<file path="src/rtl/baud_tick_generator.sv">
// Baud timing for the UART engines: oversample, mid-bit and bit ticks plus a square-wave baud output.
// Define BAUD_FRAC_EN to enable fractional divisors (FRAC_W bits) through a phase accumulator.
module baud_tick_generator #(
    parameter longint FREQ       = 50_000_000,
    parameter int     OVERSAMPLE = 16,
    parameter int     DIV_W      = 16,
    parameter int     FRAC_W     = 4
) (
    input  logic                    clk,
    input  logic                    arst_n,
    input  logic                    en,
    input  logic                    restart,
    input  logic [1:0]              baud_sel,
    input  logic                    cfg_mode,
    input  logic                    cfg_we,
    input  logic [DIV_W+FRAC_W-1:0] cfg_div,
    output logic                    os_tick,
    output logic                    mid_tick,
    output logic                    bit_tick,
    output logic                    baud_out
);
    localparam int DW  = DIV_W + FRAC_W;
    localparam int BCW = $clog2(OVERSAMPLE);
    localparam logic [BCW-1:0] BIT_LAST = BCW'(OVERSAMPLE - 1);
    localparam logic [BCW-1:0] BIT_MID  = BCW'(OVERSAMPLE / 2 - 1);
    localparam logic [DW-1:0]  D_MIN    = DW'(2) << FRAC_W;

    // Divisors are held as fixed point {integer, fraction} so both builds share one datapath.
    function automatic logic [DW-1:0] preset_div(input int sel);
        longint bo;
        longint full;
        bo = (longint'(2400) << sel) * OVERSAMPLE;
`ifdef BAUD_FRAC_EN
        full = ((FREQ << FRAC_W) + bo / 2) / bo;
`else
        full = ((FREQ + bo / 2) / bo) << FRAC_W;
`endif
        return DW'(full);
    endfunction

    localparam logic [DW-1:0] PRE0 = preset_div(0);
    localparam logic [DW-1:0] PRE1 = preset_div(1);
    localparam logic [DW-1:0] PRE2 = preset_div(2);
    localparam logic [DW-1:0] PRE3 = preset_div(3);

    function automatic logic [DW-1:0] eff_div(input logic mode, input logic [1:0] sel,
                                              input logic [DW-1:0] rv);
        logic [DW-1:0] d;
        d = rv;
        if (!mode) begin
            case (sel)
                2'd0:    d = PRE0;
                2'd1:    d = PRE1;
                2'd2:    d = PRE2;
                default: d = PRE3;
            endcase
        end
`ifndef BAUD_FRAC_EN
        d[FRAC_W-1:0] = '0;
`endif
        if (d[DW-1:FRAC_W] < DIV_W'(2)) d = D_MIN;
        return d;
    endfunction

    logic [DW-1:0]    div_q, div_d;
    logic [DW-1:0]    prev_d_q, prev_d_d;
    logic             prev_vld_q;
    logic [DIV_W-1:0] os_cnt_q, os_cnt_d;
    logic [BCW-1:0]   bit_cnt_q, bit_cnt_d;
    logic             os_tick_q, os_tick_d, mid_q, mid_d, bit_q, bit_d, baud_q, baud_d;
    logic [DW-1:0]    d_cur, d_new;
    logic [DIV_W-1:0] os_lim;
    logic             clr, wrap, carry;

    assign div_d = cfg_we ? cfg_div : div_q;
    assign d_cur = eff_div(cfg_mode, baud_sel, div_q);
    assign d_new = eff_div(cfg_mode, baud_sel, div_d);
    assign clr   = restart || (prev_vld_q && (d_cur != prev_d_q));
    // A restart already realigns timing, so it absorbs a divisor load on the same edge.
    assign prev_d_d = restart ? d_new : d_cur;

`ifdef BAUD_FRAC_EN
    logic [FRAC_W-1:0] acc_q, acc_d;
    logic [FRAC_W:0]   acc_sum;
    assign acc_sum = {1'b0, acc_q} + {1'b0, d_cur[FRAC_W-1:0]};
    assign carry   = acc_sum[FRAC_W];

    always_comb begin
        acc_d = acc_q;
        if (clr)              acc_d = '0;
        else if (en && wrap)  acc_d = acc_sum[FRAC_W-1:0];
    end

    always_ff @(posedge clk or negedge arst_n) begin
        if (!arst_n) acc_q <= '0;
        else         acc_q <= acc_d;
    end
`else
    assign carry = 1'b0;
`endif

    assign os_lim = d_cur[DW-1:FRAC_W] - DIV_W'(1) + DIV_W'(carry);
    assign wrap   = (os_cnt_q == os_lim);

    always_comb begin
        os_cnt_d  = os_cnt_q;
        bit_cnt_d = bit_cnt_q;
        baud_d    = baud_q;
        os_tick_d = 1'b0;
        mid_d     = 1'b0;
        bit_d     = 1'b0;
        if (clr) begin
            os_cnt_d  = '0;
            bit_cnt_d = '0;
            baud_d    = 1'b0;
        end else if (en) begin
            if (wrap) begin
                os_cnt_d  = '0;
                os_tick_d = 1'b1;
                mid_d     = (bit_cnt_q == BIT_MID);
                bit_d     = (bit_cnt_q == BIT_LAST);
                bit_cnt_d = bit_d ? '0 : bit_cnt_q + 1'b1;
                if (mid_d || bit_d) baud_d = ~baud_q;
            end else begin
                os_cnt_d = os_cnt_q + 1'b1;
            end
        end
    end

    always_ff @(posedge clk or negedge arst_n) begin
        if (!arst_n) begin
            div_q      <= D_MIN;
            prev_d_q   <= '0;
            prev_vld_q <= 1'b0;
            os_cnt_q   <= '0;
            bit_cnt_q  <= '0;
            os_tick_q  <= 1'b0;
            mid_q      <= 1'b0;
            bit_q      <= 1'b0;
            baud_q     <= 1'b0;
        end else begin
            div_q      <= div_d;
            prev_d_q   <= prev_d_d;
            prev_vld_q <= 1'b1;
            os_cnt_q   <= os_cnt_d;
            bit_cnt_q  <= bit_cnt_d;
            os_tick_q  <= os_tick_d;
            mid_q      <= mid_d;
            bit_q      <= bit_d;
            baud_q     <= baud_d;
        end
    end

    assign os_tick  = os_tick_q;
    assign mid_tick = mid_q;
    assign bit_tick = bit_q;
    assign baud_out = baud_q;

endmodule

</file>
<file path="config.mk">
export PLATFORM = asap7
export DESIGN_NAME = baud_tick_generator
export DESIGN_NICKNAME = d
export VERILOG_FILES = /design/src/rtl/baud_tick_generator.sv
export SDC_FILE = /design/constraint.sdc
export NUM_CORES = 1
export LEC_CHECK = 0
export ABC_AREA = 1
export BUFFER_PORTS_ARGS = -buffer_cell BUFx2_ASAP7_75t_R
export CORE_MARGIN = 1
export CORE_UTILIZATION = 62
export CORNER = TC
export DETAILED_ROUTE_END_ITERATION = 10
export HOLD_SLACK_MARGIN = 2.0
export MAX_ROUTING_LAYER = M5
export PLACE_DENSITY = 0.81
export SLEW_MARGIN = 20
export SYNTH_ARGS = -nofsm -noshare
export SYNTH_HDL_FRONTEND = slang
export SYNTH_SLANG_ARGS = --single-unit
</file>
<file path="constraint.sdc">
# times in ps, capacitances in fF
create_clock -name clk -period 510 [get_ports clk]
set_input_delay 25.5 -clock clk [delete_from_list [all_inputs] [get_ports clk]]
set_output_delay 25.5 -clock clk [all_outputs]
set_load 2 [all_outputs]
</file>
<file path="asap7_excerpts/config.mk">
# From asap7/config.mk (excerpt)
# A value set with ?= is a default, which the design's own settings replace.
export DONT_USE_CELLS          = *x1p*_ASAP7* *xp*_ASAP7*
export DONT_USE_CELLS          += SDF* ICG*
export IO_PLACER_H             ?= M4
export IO_PLACER_V             ?= M5
export MIN_ROUTING_LAYER       ?= M2
export MIN_CLK_ROUTING_LAYER   ?= M4
export MAX_ROUTING_LAYER       ?= M7
</file>
<file path="asap7_excerpts/tech.lef">
# From asap7/lef/asap7_tech_1x_201209.lef (excerpt)
LAYER M2
  TYPE ROUTING ;
  DIRECTION HORIZONTAL ;
  WIDTH 0.018 ;
  PITCH 0.045 0.036 ;
END M2
LAYER M3
  TYPE ROUTING ;
  DIRECTION VERTICAL ;
  PITCH 0.036 ;
  WIDTH 0.018 ;
END M3
LAYER M4
  TYPE ROUTING ;
  DIRECTION HORIZONTAL ;
  PITCH 0.048 ;
  WIDTH 0.024 ;
END M4
LAYER M5
  TYPE ROUTING ;
  DIRECTION VERTICAL ;
  PITCH 0.048 ;
  WIDTH 0.024 ;
END M5
LAYER M6
  TYPE ROUTING ;
  DIRECTION HORIZONTAL ;
  PITCH 0.064 ;
  WIDTH 0.032 ;
END M6
LAYER M7
  TYPE ROUTING ;
  DIRECTION VERTICAL ;
  PITCH 0.064 ;
  WIDTH 0.032 ;
  TYPE ROUTING ;
  DIRECTION VERTICAL ;
END M7
# From asap7/lef/asap7sc7p5t_28_R_1x_220121a.lef (excerpt)
SITE asap7sc7p5t
  CLASS CORE ;
  SIZE 0.054 BY 0.270 ;
END asap7sc7p5t
</file>
<file path="asap7_excerpts/setRC.tcl">
# From asap7/setRC.tcl (excerpt)
# Resistance in kohm and capacitance in fF, per um of wire. Final timing uses extracted values instead.
set_layer_rc -layer M2 -resistance 4.62311E-02 -capacitance 1.84542E-01
set_layer_rc -layer M3 -resistance 3.63251E-02 -capacitance 1.53955E-01
set_layer_rc -layer M4 -resistance 2.03083E-02 -capacitance 1.89434E-01
set_layer_rc -layer M5 -resistance 1.93005E-02 -capacitance 1.71593E-01
set_layer_rc -layer M6 -resistance 1.18619E-02 -capacitance 1.76146E-01
set_layer_rc -layer M7 -resistance 1.25311E-02 -capacitance 1.47030E-01
set_wire_rc -signal -resistance 3.23151E-02 -capacitance 1.73323E-01
set_wire_rc -clock -resistance 5.13971E-02 -capacitance 1.44549E-01
</file>
<file path="asap7_excerpts/cells.lib">
/* An excerpt, not the whole library; the values are those that the flow read. Cells: for some kinds
   of gate, the type with the most instances after synthesis (run 1). Some cells of the worst setup
   path after layout (run 1) are included. Delay tables are given for some arcs of that path, cut to
   the rows and columns near its slews and loads. Of an arc's conditions, only those that set its
   delay on the path are kept. The other tables are samples, cut to their first index points. Units
   and nominal conditions, the same in each file, are given once. Everything else is left out. */
/* asap7/lib/NLDM/asap7sc7p5t_INVBUF_RVT_TT_nldm_220122.lib.gz */
library (asap7sc7p5t_INVBUF_RVT_TT_nldm_211120) {
  delay_model : table_lookup;
  capacitive_load_unit (1,ff);
  leakage_power_unit : "1pW";
  time_unit : "1ps";
  voltage_unit : "1V";
  nom_temperature : 25;
  nom_voltage : 0.7;
  operating_conditions (PVT_0P7V_25C) {
    process : 1;
    temperature : 25;
    voltage : 0.7;
  }
  lu_table_template (delay_template_7x7_x1) {
    variable_1 : input_net_transition;
    variable_2 : total_output_net_capacitance;
  }
  cell (INVx1_ASAP7_75t_R) {
    area : 0.04374;
    leakage_power () {
      value : 51.1588;
    }
    pin (Y) {
      direction : output;
      function : "!A";
      timing () {
        related_pin : "A";
        timing_sense : negative_unate;
        timing_type : combinational;
        cell_rise (delay_template_7x7_x1) {
          index_1 ("20, 40, 80");
          index_2 ("1.44, 2.88, 5.76");
          values ( \
            "15.2686, 21.1646, 32.4575", \
            "20.6986, 28.2361, 39.9619", \
            "28.1233, 38.7407, 54.3196" \
          );
        }
      }
    }
    pin (A) {
      direction : input;
      capacitance : 0.619928;
      rise_capacitance : 0.619928;
      fall_capacitance : 0.619647;
    }
  }
}
/* asap7/lib/NLDM/asap7sc7p5t_SEQ_RVT_TT_nldm_220123.lib */
library (asap7sc7p5t_SEQ_RVT_TT_nldm_220123) {
  lu_table_template (delay_template_7x7) {
    variable_1 : input_net_transition;
    variable_2 : total_output_net_capacitance;
  }
  power_lut_template (passive_power_template_7x1) {
    variable_1 : input_transition_time;
  }
  cell (DFFASRHQNx1_ASAP7_75t_R) {
    area : 0.37908;
    leakage_power () {
      value : 288.555;
    }
    pin (QN) {
      direction : output;
      function : "IQN";
      timing () {
        related_pin : "CLK";
        timing_sense : non_unate;
        timing_type : rising_edge;
        cell_fall (delay_template_7x7) {
          index_1 ("20, 40");
          index_2 ("2.88, 5.76");
          values ( \
            "72.3062, 85.7377", \
            "77.9739, 91.4094" \
          );
        }
      }
    }
    pin (CLK) {
      direction : input;
      capacitance : 0.462899;
      rise_capacitance : 0.462899;
      fall_capacitance : 0.461096;
      internal_power () {
        when : "(!D * !RESETN * !SETN * !QN)";
        rise_power (passive_power_template_7x1) {
          index_1 ("5, 10");
          values ( \
            "0.267014, 0.264108" \
          );
        }
      }
    }
    pin (D) {
      direction : input;
      capacitance : 0.561679;
      rise_capacitance : 0.561679;
      fall_capacitance : 0.558755;
    }
    pin (RESETN) {
      direction : input;
      capacitance : 0.73979;
      rise_capacitance : 0.73979;
      fall_capacitance : 0.737324;
    }
    pin (SETN) {
      direction : input;
      capacitance : 1.07945;
      rise_capacitance : 1.07724;
      fall_capacitance : 1.07945;
    }
    ff (IQN,IQNN) {
      clear : "!SETN";
      clocked_on : "CLK";
      next_state : "!D";
      preset : "!RESETN";
    }
  }
}
/* asap7/lib/NLDM/asap7sc7p5t_SIMPLE_RVT_TT_nldm_211120.lib.gz */
library (asap7sc7p5t_SIMPLE_RVT_TT_nldm_211120) {
  lu_table_template (delay_template_7x7_x1) {
    variable_1 : input_net_transition;
    variable_2 : total_output_net_capacitance;
  }
  cell (NAND2x1_ASAP7_75t_R) {
    area : 0.08748;
    leakage_power () {
      value : 91.2355;
    }
    pin (Y) {
      direction : output;
      function : "(!A) + (!B)";
    }
    pin (A) {
      direction : input;
      capacitance : 0.990183;
      rise_capacitance : 0.990183;
      fall_capacitance : 0.953971;
    }
    pin (B) {
      direction : input;
      capacitance : 0.990331;
      rise_capacitance : 0.988843;
      fall_capacitance : 0.990331;
    }
  }
  cell (NAND2x2_ASAP7_75t_R) {
    area : 0.1458;
    pin (Y) {
      direction : output;
      function : "(!A) + (!B)";
      timing () {
        related_pin : "B";
        timing_sense : negative_unate;
        timing_type : combinational;
        cell_rise (delay_template_7x7_x1) {
          index_1 ("10, 20, 40");
          index_2 ("2.88, 5.76");
          values ( \
            "13.3457, 19.2224", \
            "16.9193, 22.8014", \
            "22.6464, 30.0821" \
          );
        }
      }
    }
    pin (A) {
      direction : input;
      capacitance : 1.92205;
      rise_capacitance : 1.92205;
      fall_capacitance : 1.84754;
    }
    pin (B) {
      direction : input;
      capacitance : 2.03952;
      rise_capacitance : 2.03814;
      fall_capacitance : 2.03952;
    }
  }
  cell (NOR2x1_ASAP7_75t_R) {
    area : 0.08748;
    leakage_power () {
      value : 82.0628;
    }
    pin (Y) {
      direction : output;
      function : "(!A * !B)";
    }
    pin (A) {
      direction : input;
      capacitance : 1.00136;
      rise_capacitance : 0.963743;
      fall_capacitance : 1.00136;
    }
    pin (B) {
      direction : input;
      capacitance : 1.01718;
      rise_capacitance : 1.01718;
      fall_capacitance : 1.01471;
    }
  }
  cell (NOR2x2_ASAP7_75t_R) {
    area : 0.1458;
    pin (Y) {
      direction : output;
      function : "(!A * !B)";
      timing () {
        related_pin : "B";
        timing_sense : negative_unate;
        timing_type : combinational;
        cell_fall (delay_template_7x7_x1) {
          index_1 ("10, 20, 40");
          index_2 ("1.44, 2.88, 5.76, 11.52");
          values ( \
            "9.17407, 11.6296, 16.5004, 25.9813", \
            "11.8038, 14.945, 20.0166, 29.4381", \
            "15.4181, 19.7415, 26.3428, 36.6075" \
          );
        }
      }
    }
    pin (A) {
      direction : input;
      capacitance : 1.93079;
      rise_capacitance : 1.86264;
      fall_capacitance : 1.93079;
    }
    pin (B) {
      direction : input;
      capacitance : 2.05083;
      rise_capacitance : 2.05083;
      fall_capacitance : 2.04352;
    }
  }
  cell (XNOR2x2_ASAP7_75t_R) {
    area : 0.16038;
    pin (Y) {
      direction : output;
      function : "(A * B) + (!A * !B)";
      timing () {
        related_pin : "B";
        timing_sense : negative_unate;
        timing_type : combinational;
        when : "!A";
        cell_fall (delay_template_7x7_x1) {
          index_1 ("20, 40, 80, 160");
          index_2 ("1.44, 2.88");
          values ( \
            "38.2382, 41.883", \
            "42.1618, 45.8018", \
            "47.7911, 51.4048", \
            "55.7011, 59.3283" \
          );
        }
      }
    }
    pin (A) {
      direction : input;
      capacitance : 0.972655;
      rise_capacitance : 0.968393;
      fall_capacitance : 0.972655;
    }
    pin (B) {
      direction : input;
      capacitance : 0.940348;
      rise_capacitance : 0.940348;
      fall_capacitance : 0.83577;
    }
  }
}
</file>
The excerpt's cells in the synthesized netlist (run 1)

Instances and area:

| library cell     | number | area (sq um) |
|---|---|---|
| INVx1            | 67     | 2.931 |
| NOR2x1           | 58     | 5.074 |
| DFFASRHQNx1      | 57     | 21.608 |
| NAND2x1          | 56     | 4.899 |
| XNOR2x2          | 12     | 1.925 |
| NAND2x2          | 9      | 1.312 |
| NOR2x2           | 6      | 0.875 |
| other types (32) | 231    | 26.973 |
| total            | 496    | 65.595 |

Slew, load and delay along the final worst setup path (run 1)

With extracted wires. A load is pins plus wire; the timer also models wire resistance, so a delay can differ from the table's value at that load.

Path type: register -> register
Clock arrival at the launching flip-flop: 61.9 ps

Arcs:

| library cell | pins      | transitions  | input wire delay (ps) | input slew (ps) | output load (fF) | cell delay (ps) |
|---|---|---|---|---|---|---|
| DFFASRHQNx1  | CLK to QN | rise to fall | 0.0                   | 28.5            | 3.08             | 75.6 |
| INVx1        | A to Y    | fall to rise | 0.2                   | 40.0            | 2.16             | 24.4 |
| NAND2x2      | B to Y    | rise to fall | 0.2                   | 29.1            | 1.29             | 11.2 |
| OAI21x1      | B to Y    | fall to rise | 0.0                   | 12.4            | 2.99             | 13.2 |
| NOR2x2       | B to Y    | rise to fall | 0.3                   | 36.4            | 5.99             | 25.1 |
| NAND2x2      | B to Y    | fall to rise | 1.0                   | 34.7            | 3.28             | 22.0 |
| NOR2x2       | B to Y    | rise to fall | 0.2                   | 24.6            | 2.47             | 14.9 |
| AOI21x1      | A2 to Y   | fall to rise | 0.3                   | 19.5            | 7.68             | 40.9 |
| XNOR2x2      | B to Y    | rise to fall | 1.0                   | 75.1            | 2.27             | 49.1 |
| NAND2x1      | B to Y    | fall to rise | 0.2                   | 15.7            | 1.37             | 14.8 |
| OAI21x1      | B to Y    | rise to fall | 0.1                   | 20.5            | 3.40             | 20.8 |
| NAND3x2      | C to Y    | fall to rise | 0.4                   | 28.0            | 3.97             | 28.0 |
| NOR3x2       | B to Y    | rise to fall | 0.6                   | 32.8            | 2.80             | 21.7 |
| NAND3x2      | A to Y    | fall to rise | 0.2                   | 26.3            | 7.75             | 29.7 |
| NAND2x2      | B to Y    | rise to fall | 2.4                   | 50.4            | 14.34            | 38.9 |
| NAND2x1      | B to Y    | fall to rise | 1.7                   | 58.4            | 1.47             | 26.4 |
| OAI21x1      | B to Y    | rise to fall | 0.1                   | 28.6            | 0.67             | 13.7 |

Arrival: 541.6 ps
Required time: 564.7 ps
Slack: 23.1 ps

==> results of run 1 <==
==> flip-flops by register name, indices dropped and copies added (netlist names) <==
| signal | cells |
|---|---|
| baud_out | 1 |
| bit_cnt_q | 4 |
| bit_tick | 1 |
| div_q | 16 |
| mid_tick | 1 |
| os_cnt_q | 16 |
| os_tick | 1 |
| prev_d_q | 16 |
| prev_vld_q | 1 |
==> layout by cell type (no fill, tap or decap), types with 4 or more instances in the layout <==
master,count
BUFx2,71
AND2x2,24
OA21x2,11
NAND3x1,10
XOR2x2,23
INVx1,67
NAND2x2,9
NOR2x2,6
AND4x1,4
AND3x1,16
DFFASRHQNx1,57
NAND2x1,56
AO21x1,35
INVx2,4
TIEHIx1,58
AOI21x1,23
AOI211x1,5
NOR3x1,11
NOR2x1,58
BUFx3,9
XNOR2x2,12
OAI21x1,23
==> what timing repair did <==
item / 4_1_cts / 5_1_grt
hold endpoints to repair: 41 / 0
endpoints found under the setup margin: 0 / 3
setup buffers: 0 / 1
hold buffers: 34 / 0
==> metal layers <==
layer | global-route usage [%] | wire length [um]
M2 | 21.3 | 418
M3 | 23.3 | 658
M4 | 2.02 | 75
M5 | 2.47 | 17
M6 | - | 0
M7 | - | 0
==> cell type report <==
class | count | area, um2 | area share (%)
Tap cell | 74 | 2.16 | 2.86
Clock inverter | 1 | 0.0729 | 0.0967
Clock buffer | 14 | 1.49 | 1.97
Timing Repair Buffer | 71 | 5.38 | 7.14
Multi-Input combinational cell | 347 | 38.7 | 51.4
Inverter | 73 | 3.38 | 4.49
Sequential cell | 57 | 21.6 | 28.7
Tie cell | 58 | 2.54 | 3.37
==> metrics by stage <==
step / utilization [%] / cell area [um2] / hold WS [ps] / cells
global route: 73.9 / 75.3 / 5.18 / 695
global placement: 69.9 / 71.2 / 45.1 / 645
finish: 73.9 / 75.3 / 9.47 / 695
CTS: 73.8 / 75.3 / 8.09 / 694
detailed placement: 69.9 / 71.2 / 45.4 / 645
floorplan: - / 68.1 / -1.17 / 553
==> power by group <==
| part | total [mW] | switching (mW) | leakage (nW) | internal [mW] |
|---|---|---|---|---|
| clock network | 0.0974 | 0.0478 | 1.85 | 0.0496 |
| logic | 0.106 | 0.0617 | 39.1 | 0.0440 |
| registers | 0.102 | 0.00522 | 9.02 | 0.0972 |
==> worst min-delay path by stage <==
stage                              to  depth (start not counted)
after floorplan              div_q[5]                          0
after global routing      os_cnt_q[9]                          4
after detailed placement     div_q[6]                          1
final                     os_cnt_q[9]                          4
after CTS                 os_cnt_q[9]                          4
after global placement       div_q[6]                          1
==> critical path, stage by stage, from the launching register on <==
cell	delay (ps)
DFFASRHQNx1	76
INVx1	24
NAND2x2	11
OAI21x1	13
NOR2x2	25
NAND2x2	22
NOR2x2	15
AOI21x1	41
XNOR2x2	49
NAND2x1	15
OAI21x1	21
NAND3x2	28
NOR3x2	22
NAND3x2	30
NAND2x2	39
NAND2x1	26
OAI21x1	14
==> logic make-up (layout without fill, tap and decap cells) <==
kind of cell,Yosys count,count (layout),synth area share [%]
buffers and inverters,91,159,7.96
AND/OR/NAND/NOR,205,205,32.2
AO/OA/AOI/OAI,105,105,17.7
other,1,58,0.0667
flip-flops,57,57,32.9
XOR/XNOR,37,37,9.09
==> impl_metrics.tcl, run 1 <==
set metrics [dict create \
    outcome "finished clean" \
    synth_seq_cells 57 \
    yosysWarnings 1 \
    drtAntennaViolNets 0 \
    fmax_mhz 2050 \
    cp-start-kind "flop" \
    vias_per_cell 6.31 \
    ys_seq_area_share_pct 32.9 \
    p_per_area_nw_per_um2 4060 \
    cts_buffers 9 \
    area_delta_synth_final_pct 14.9 \
    root_buffer "BUFx2" \
    fill_cells 535 \
    die_h_um 12.3 \
    hold_start "en" \
    peakVddDrop_mv 1.68 \
    cts_max_level 3 \
    place.gp.congestion 0.555 \
    period_needed_ps 487 \
    ys.flop_type "DFFASRHQNx1" \
    clk_path_buf_depth 2 \
    drive_gt1_share_pct 29.8 \
    port_buffers 27 \
    worstMarginPinSlew_ps 132 \
    synthDistinctLibCells 39 \
    gr-usage-all-layers_pct 13.3 \
    num_io_pins 32 \
    r2r-start "div_q[10]" \
    cp.required_ps 565 \
    routed_wl_um 1170 \
    synth-async-reset-ratio_pct 100 \
    synthTopCellsByCount "67 x INVx1, 58 x NOR2x1, 57 x DFFASRHQNx1, 56 x NAND2x1, 35 x AO21x1" \
    synthCells 496 \
    relSlewSlack_pct 58.9 \
    postLayoutSetupSlackWorst_ps 23.1 \
    fin_setup_tns_ps 0 \
    grt_pass1_wl_um 1970 \
    first_pass_iters 3 \
    die-area_um2 151 \
    yosysTopAreaCell "DFFASRHQNx1" \
    wl_per_cell_um 1.68 \
    drtIter0Drc 49 \
    synth_area_leaders "DFFASRHQNx1 33%, NOR2x1 7.7%, NAND2x1 7.5%, XOR2x2 5.6%, AO21x1 4.7%" \
    power.leakage_nw 50.0 \
    timing.final.crit_share_pct 95.5 \
    synth_top_area_share_pct 32.9 \
    cp-startpoint "div_q[10]" \
    cp-end-kind "flop" \
    post-place-ws_ps 4.56 \
    rsz0062_at_grt "no" \
    path_class "flop to flop" \
    grt-ovfl-total 0 \
    maxCapViolCount 0 \
    clock-skew-final_ps 5.93 \
    fin_nets 645 \
    cts.sinks 57 \
    grt_max_degree 35 \
    setup.worst_path.end "bit_cnt_q[3]" \
    die_w_um 12.3 \
    clk_latency_ps 63 \
    r2r_end "bit_cnt_q[3]" \
    num_antenna_cells 0 \
    total_power_uw 306 \
    cts_resized 0 \
    core_um2 102 \
    arrival_ps 542 \
    slew_violations 0 \
    crit_fanout 13 \
    yosysMostFrequentCell "INVx1" \
    clk_pin_slew_ps 29 \
    cts_tree "built" \
    setup_violations 0 \
    r2r_cells 16 \
    drc 0 \
    hold_class "input pin to flop" \
    rrSetupSlack_ps 23 \
    hold_viol 0 \
    vias 4388 \
    start_util_pct 64.3 \
    fp-row-count 37 \
    syn_avg_cell_area_um2 0.132 \
    grt_pass1_vias 4333 \
    hpwl_um 947 \
    synth_area_um2 65.6 \
]
Note: power is estimated with default switching activity, not from simulation.
==> run 2, diff against run 1 <==
--- a/config.mk
+++ b/config.mk
@@ -8,12 +8,13 @@
 export ABC_AREA = 1
 export BUFFER_PORTS_ARGS = -buffer_cell BUFx2_ASAP7_75t_R
 export CORE_MARGIN = 1
-export CORE_UTILIZATION = 62
+export CORE_UTILIZATION = 63
 export CORNER = TC
+export CTS_BUF_LIST = BUFx4_ASAP7_75t_R
 export DETAILED_ROUTE_END_ITERATION = 10
 export HOLD_SLACK_MARGIN = 2.0
 export MAX_ROUTING_LAYER = M5
-export PLACE_DENSITY = 0.81
+export PLACE_DENSITY = 0.82
 export SLEW_MARGIN = 20
 export SYNTH_ARGS = -nofsm -noshare
 export SYNTH_HDL_FRONTEND = slang
==> impl_metrics.tcl, run 2 (same netlist as run 1, synthesis figures left out) <==
set metrics [dict create \
    cts_setup_buffers 0 \
    clock-skew-final_ps 3.83 \
    layout_common_cells "67 x INVx1, 58 x NOR2x1, 58 x TIEHIx1" \
    rsz0062_at_grt "no" \
    gr-usage-all-layers_pct 12.8 \
    total_power_uw 289 \
    outcome "finished clean" \
    stdcell_area_um2 74.3 \
    drtAntennaViolNets 0 \
    peakVddDrop_mv 1.31 \
    routed_wl_um 1120 \
    critPathSlowestCell "DFFASRHQNx1" \
    crit_fanout 13 \
    die-area_um2 149 \
    cp-start-kind "flop" \
    grt_pass1_vias 4155 \
    drtIter0Drc 56 \
    fin_setup_tns_ps 0 \
    m3_length_um 610 \
    die_h_um 12.2 \
    critPathBufInv 1 \
    port_buffers 27 \
    final_common_cell "INVx1" \
    dp_cells 644 \
    grt-ovfl-total 0 \
    hold_viol 0 \
    slew_violations 0 \
    p_per_area_nw_per_um2 3890 \
    cts.sinks 57 \
    power.leakage_nw 48.7 \
    start_util_pct 64.7 \
    clk_latency_ps 61 \
    postLayoutSetupSlackWorst_ps 26.7 \
    path_cells "AND2x2 > NAND2x1 > INVx1 > NAND3x1 > NOR2x2 > AOI21x1 > XNOR2x2 > NAND2x1 > OAI21x1 > NAND3x2 > NOR3x2 > NAND3x2 > NAND2x2 > NAND2x1 > OAI21x1" \
    setup_violations 0 \
    grt_pass1_wl_um 1890 \
    hold_class "input pin to flop" \
    maxCapViolCount 0 \
    vias 4310 \
    finish.utilization_pct 73.2 \
    relSlewSlack_pct 58.6 \
    area_delta_synth_final_pct 13.2 \
    wl_per_cell_um 1.63 \
    period_needed_ps 483 \
    fp-row-count 37 \
    clk_path_buf_depth 2 \
    path_class "flop to flop" \
    cts_max_level 3 \
    rrSetupSlack_ps 27 \
    fin_cells 684 \
    whs_ps 3.88 \
    hpwl_um 917 \
    worstMarginPinSlew_ps 132 \
    cts_tree "built" \
    cts_resized 0 \
    num_antenna_cells 0 \
    fill_cells 540 \
    drc 0 \
    drive_gt1_share_pct 28.5 \
    die_w_um 12.2 \
    place.gp.congestion 0.569 \
    grt_max_degree 35 \
    vias_per_cell 6.30 \
    critPathTopFamily "simple AND/OR/NAND/NOR gates" \
    fmax_mhz 2070 \
    cp-end-kind "flop" \
    route.m4.wl_um 52 \
    clk_pin_slew_ps 19 \
    cpMostUsedCell "NAND2x1" \
    wl_m2_um 430 \
    num_io_pins 32 \
    crit_path_max_incr_delay_ps 64 \
    timing.final.crit_share_pct 94.8 \
    arrival_ps 537 \
    root_buffer "BUFx4" \
    cts.hold.buffers_added 25 \
    first_pass_iters 4 \
    top_regs "div_q x16, os_cnt_q x16, prev_d_q x16" \
    post-place-ws_ps -3.91 \
    core_um2 101 \
    placed_area_um2 71.1 \
    cts_buffers 9 \
    cp.required_ps 564 \
    fin_nets 636 \
]
-- run 2: cell types whose count changed in the layout (fill, tap and decap cells not counted), moves of 2 or more --
cell    change
BUFx2      -17
BUFx4      +11
BUFx10      -2
BUFx8       -2
INVx2       +2
-- run 2: worst paths after layout --
path / startpoint / cells after the start / endpoint
max: div_q[5] / 15 / bit_cnt_q[3]
min: cfg_div[4] / 3 / div_q[4]
max reg2reg: div_q[5] / 15 / bit_cnt_q[3]
min reg2reg: bit_cnt_q[2] / 1 / bit_cnt_q[2]
max in group asynchronous: arst_n / 5 / os_cnt_q[0]
min in group asynchronous: arst_n / 4 / div_q[5]
-- run 2: cell type report --
type                    count  area [um2]  share of cell area (%)
repair buffers             62        4.64                    6.24
tie cells                  58        2.54                    3.42
clock inverters             2       0.117                   0.157
flip-flops and latches     57        21.6                    29.1
clock buffers              11        1.12                    1.51
well taps                  74        2.16                    2.90
multi-input cells         347        38.7                    52.1
inverters                  73        3.38                    4.55
-- run 2: tightest hold or removal path, delay by kind of cell --
family	cells	cell delay, ps
buffers and inverters	2	31
AO/OA/AOI/OAI	1	22
-- run 2: metal layers --
metal  global-route usage, %  share of wire, %  up-vias
M7                         -                 0        -
M6                         -                 0        0
M5                      2.74               2.0        0
M4                      1.87               4.7       21
M3                      21.6                55      154
M2                      21.3                39     2400
M1                         -                 -     1735
-- run 2: power breakdown --
group          internal, mW  leakage [nW]  switching [mW]  total, mW
Combinational        0.0427          38.3          0.0608      0.104
Clock                0.0394          1.42          0.0432     0.0825
Sequential           0.0977          9.02         0.00538      0.103
==> run 3, diff against run 2 <==
--- a/config.mk
+++ b/config.mk
@@ -7,14 +7,16 @@
 export LEC_CHECK = 0
 export ABC_AREA = 1
 export BUFFER_PORTS_ARGS = -buffer_cell BUFx2_ASAP7_75t_R
+export CORE_ASPECT_RATIO = 1.25
 export CORE_MARGIN = 1
-export CORE_UTILIZATION = 63
+export CORE_UTILIZATION = 44
 export CORNER = TC
 export CTS_BUF_LIST = BUFx4_ASAP7_75t_R
+export CTS_CLUSTER_SIZE = 30
 export DETAILED_ROUTE_END_ITERATION = 10
 export HOLD_SLACK_MARGIN = 2.0
 export MAX_ROUTING_LAYER = M5
-export PLACE_DENSITY = 0.82
+export PLACE_DENSITY = 0.61
 export SLEW_MARGIN = 20
 export SYNTH_ARGS = -nofsm -noshare
 export SYNTH_HDL_FRONTEND = slang
==> impl_metrics.tcl, run 3 (same netlist as run 1, synthesis figures left out) <==
set metrics [dict create \
    outcome "finished clean" \
    cts_resized 0 \
    critPathBufInv 3 \
    layout_common_cells "67 x INVx1, 58 x NOR2x1, 58 x TIEHIx1" \
    r2r_cells 15 \
    cts_setup_buffers 0 \
    fin_nets 640 \
    routed_wl_um 1170 \
    drc 0 \
    grt-ovfl-total 0 \
    drive_gt1_share_pct 29.2 \
    cp-startpoint "div_q[13]" \
    num_io_pins 32 \
    setup.worst_path.end "os_cnt_q[1]" \
    hold_class "input pin to async pin" \
    cts_max_level 3 \
    clock-skew-final_ps 4.67 \
    crit_fanout 9 \
    fin_cells 716 \
    rsz0062_at_grt "no" \
    port_buffers 27 \
    multi_input_area_um2 38.7 \
    cp-start-kind "flop" \
    post-place-ws_ps 11.4 \
    area_delta_synth_final_pct 15.1 \
    cp-end-kind "flop" \
    grt_pass1_wl_um 1990 \
    critPathTopFamily "simple AND/OR/NAND/NOR gates" \
    hold_viol 0 \
    clk_pin_slew_ps 22 \
    place.gp.congestion 0.549 \
    grt_pass1_vias 4244 \
    die_h_um 15.7 \
    seq_area_um2 21.6 \
    peakVddDrop_mv 2.03 \
    path_class "flop to flop" \
    worst-path-stages 15 \
    power.leakage_nw 49.4 \
    r2r-start "div_q[13]" \
    p_per_area_nw_per_um2 3860 \
    drtIter0Drc 55 \
    vias 4176 \
    cpMostUsedCell "AOI21x1" \
    cp.required_ps 553 \
    slew_violations 0 \
    path_cells "INVx1 > NAND2x1 > OAI21x1 > NOR2x1 > NAND2x2 > NOR2x2 > AOI21x1 > XNOR2x1 > AND3x1 > NAND2x1 > AOI21x1 > BUFx3 > INVx2 > AOI21x1 > AND3x1" \
    arrival_ps 514 \
    relSlewSlack_pct 43.0 \
    die_w_um 12.9 \
    finish.utilization_pct 51.5 \
    start_util_pct 44.8 \
    cts_buffers 9 \
    num_antenna_cells 0 \
    gr-usage-all-layers_pct 9.95 \
    fmax_mhz 2120 \
    fp-row-count 50 \
    period_needed_ps 471 \
    maxCapViolCount 0 \
    worstMarginPinSlew_ps 182 \
    dp_cells 675 \
    setup_violations 0 \
    postLayoutSetupSlackWorst_ps 39.1 \
    cts.hold.buffers_added 24 \
    hpwl_um 968 \
    clk_path_buf_depth 2 \
    core_um2 147 \
    top_regs "div_q x16, os_cnt_q x16, prev_d_q x16" \
    final_common_cell "INVx1" \
    grt_max_degree 36 \
    crit_path_max_incr_delay_ps 72 \
    cts.sinks 57 \
    timing.final.crit_share_pct 92.3 \
    cts_tree "built" \
    fin_setup_tns_ps 0 \
    r2r_end "os_cnt_q[1]" \
    root_buffer "BUFx4" \
    rrSetupSlack_ps 39 \
    wl_per_cell_um 1.63 \
    critPathSlowestCell "DFFASRHQNx1" \
    vias_per_cell 5.83 \
    drtAntennaViolNets 0 \
    die-area_um2 202 \
    first_pass_iters 2 \
    fill_cells 827 \
    clk_latency_ps 62 \
]
-- run 3: per-layer routing --
metal	wire length [um]	track usage (%)	vias up
M6	0	-	0
M3	659	17.2	100
M7	0	-	-
M4	39	1.67	17
M2	450	16.2	2315
M1	-	-	1744
M5	20	1.75	0
-- run 3: per-stage QoR --
step | total power [mW] | area, um2 | hold slack (ps)
after floorplan | 0.193 | 68.1 | -1.17
after global placement | 0.207 | 72.3 | 52.1
after detailed placement | 0.208 | 72.3 | 52.4
after CTS | 0.294 | 75.3 | 2.61
after global routing | 0.304 | 75.5 | 3.18
final | 0.291 | 75.5 | 2.83
-- run 3: worst min-delay path by stage --
| stage | from | end | slack [ps] | cells past startpoint |
|---|---|---|---|---|
| finish | arst_n | os_cnt_q[3] | 3 | 2 |
| global route | cfg_div[16] | div_q[16] | 3 | 3 |
| CTS | cfg_div[5] | div_q[5] | 3 | 3 |
| detailed placement | cfg_div[7] | div_q[7] | 52 | 2 |
| global placement | cfg_div[7] | div_q[7] | 52 | 2 |
| floorplan | arst_n | div_q[5] | -1 | 0 |
-- run 3: cell type report --
cell class	count	area share, %
Clock buffer	9	1.22
Clock inverter	6	0.463
Inverter	73	4.48
Timing Repair Buffer	66	6.70
Sequential cell	57	28.6
Tie cell	58	3.36
Multi-Input combinational cell	347	51.3
Tap cell	100	3.86
-- run 3: report_power, final --
group / internal (mW) / switching [mW] / total [mW]
Sequential: 0.0976 / 0.00528 / 0.103
Clock: 0.0345 / 0.0491 / 0.0836
Combinational: 0.0437 / 0.0610 / 0.105
Total: 0.176 / 0.115 / 0.291
-- run 3: worst reg2reg max path, stage by stage, from the launching register on --
cell	delay, ps
DFFASRHQNx1	72
INVx1	18
NAND2x1	13
OAI21x1	16
NOR2x1	23
NAND2x2	21
NOR2x2	15
AOI21x1	42
XNOR2x1	32
AND3x1	28
NAND2x1	11
AOI21x1	21
BUFx3	38
INVx2	24
AOI21x1	41
AND3x1	38
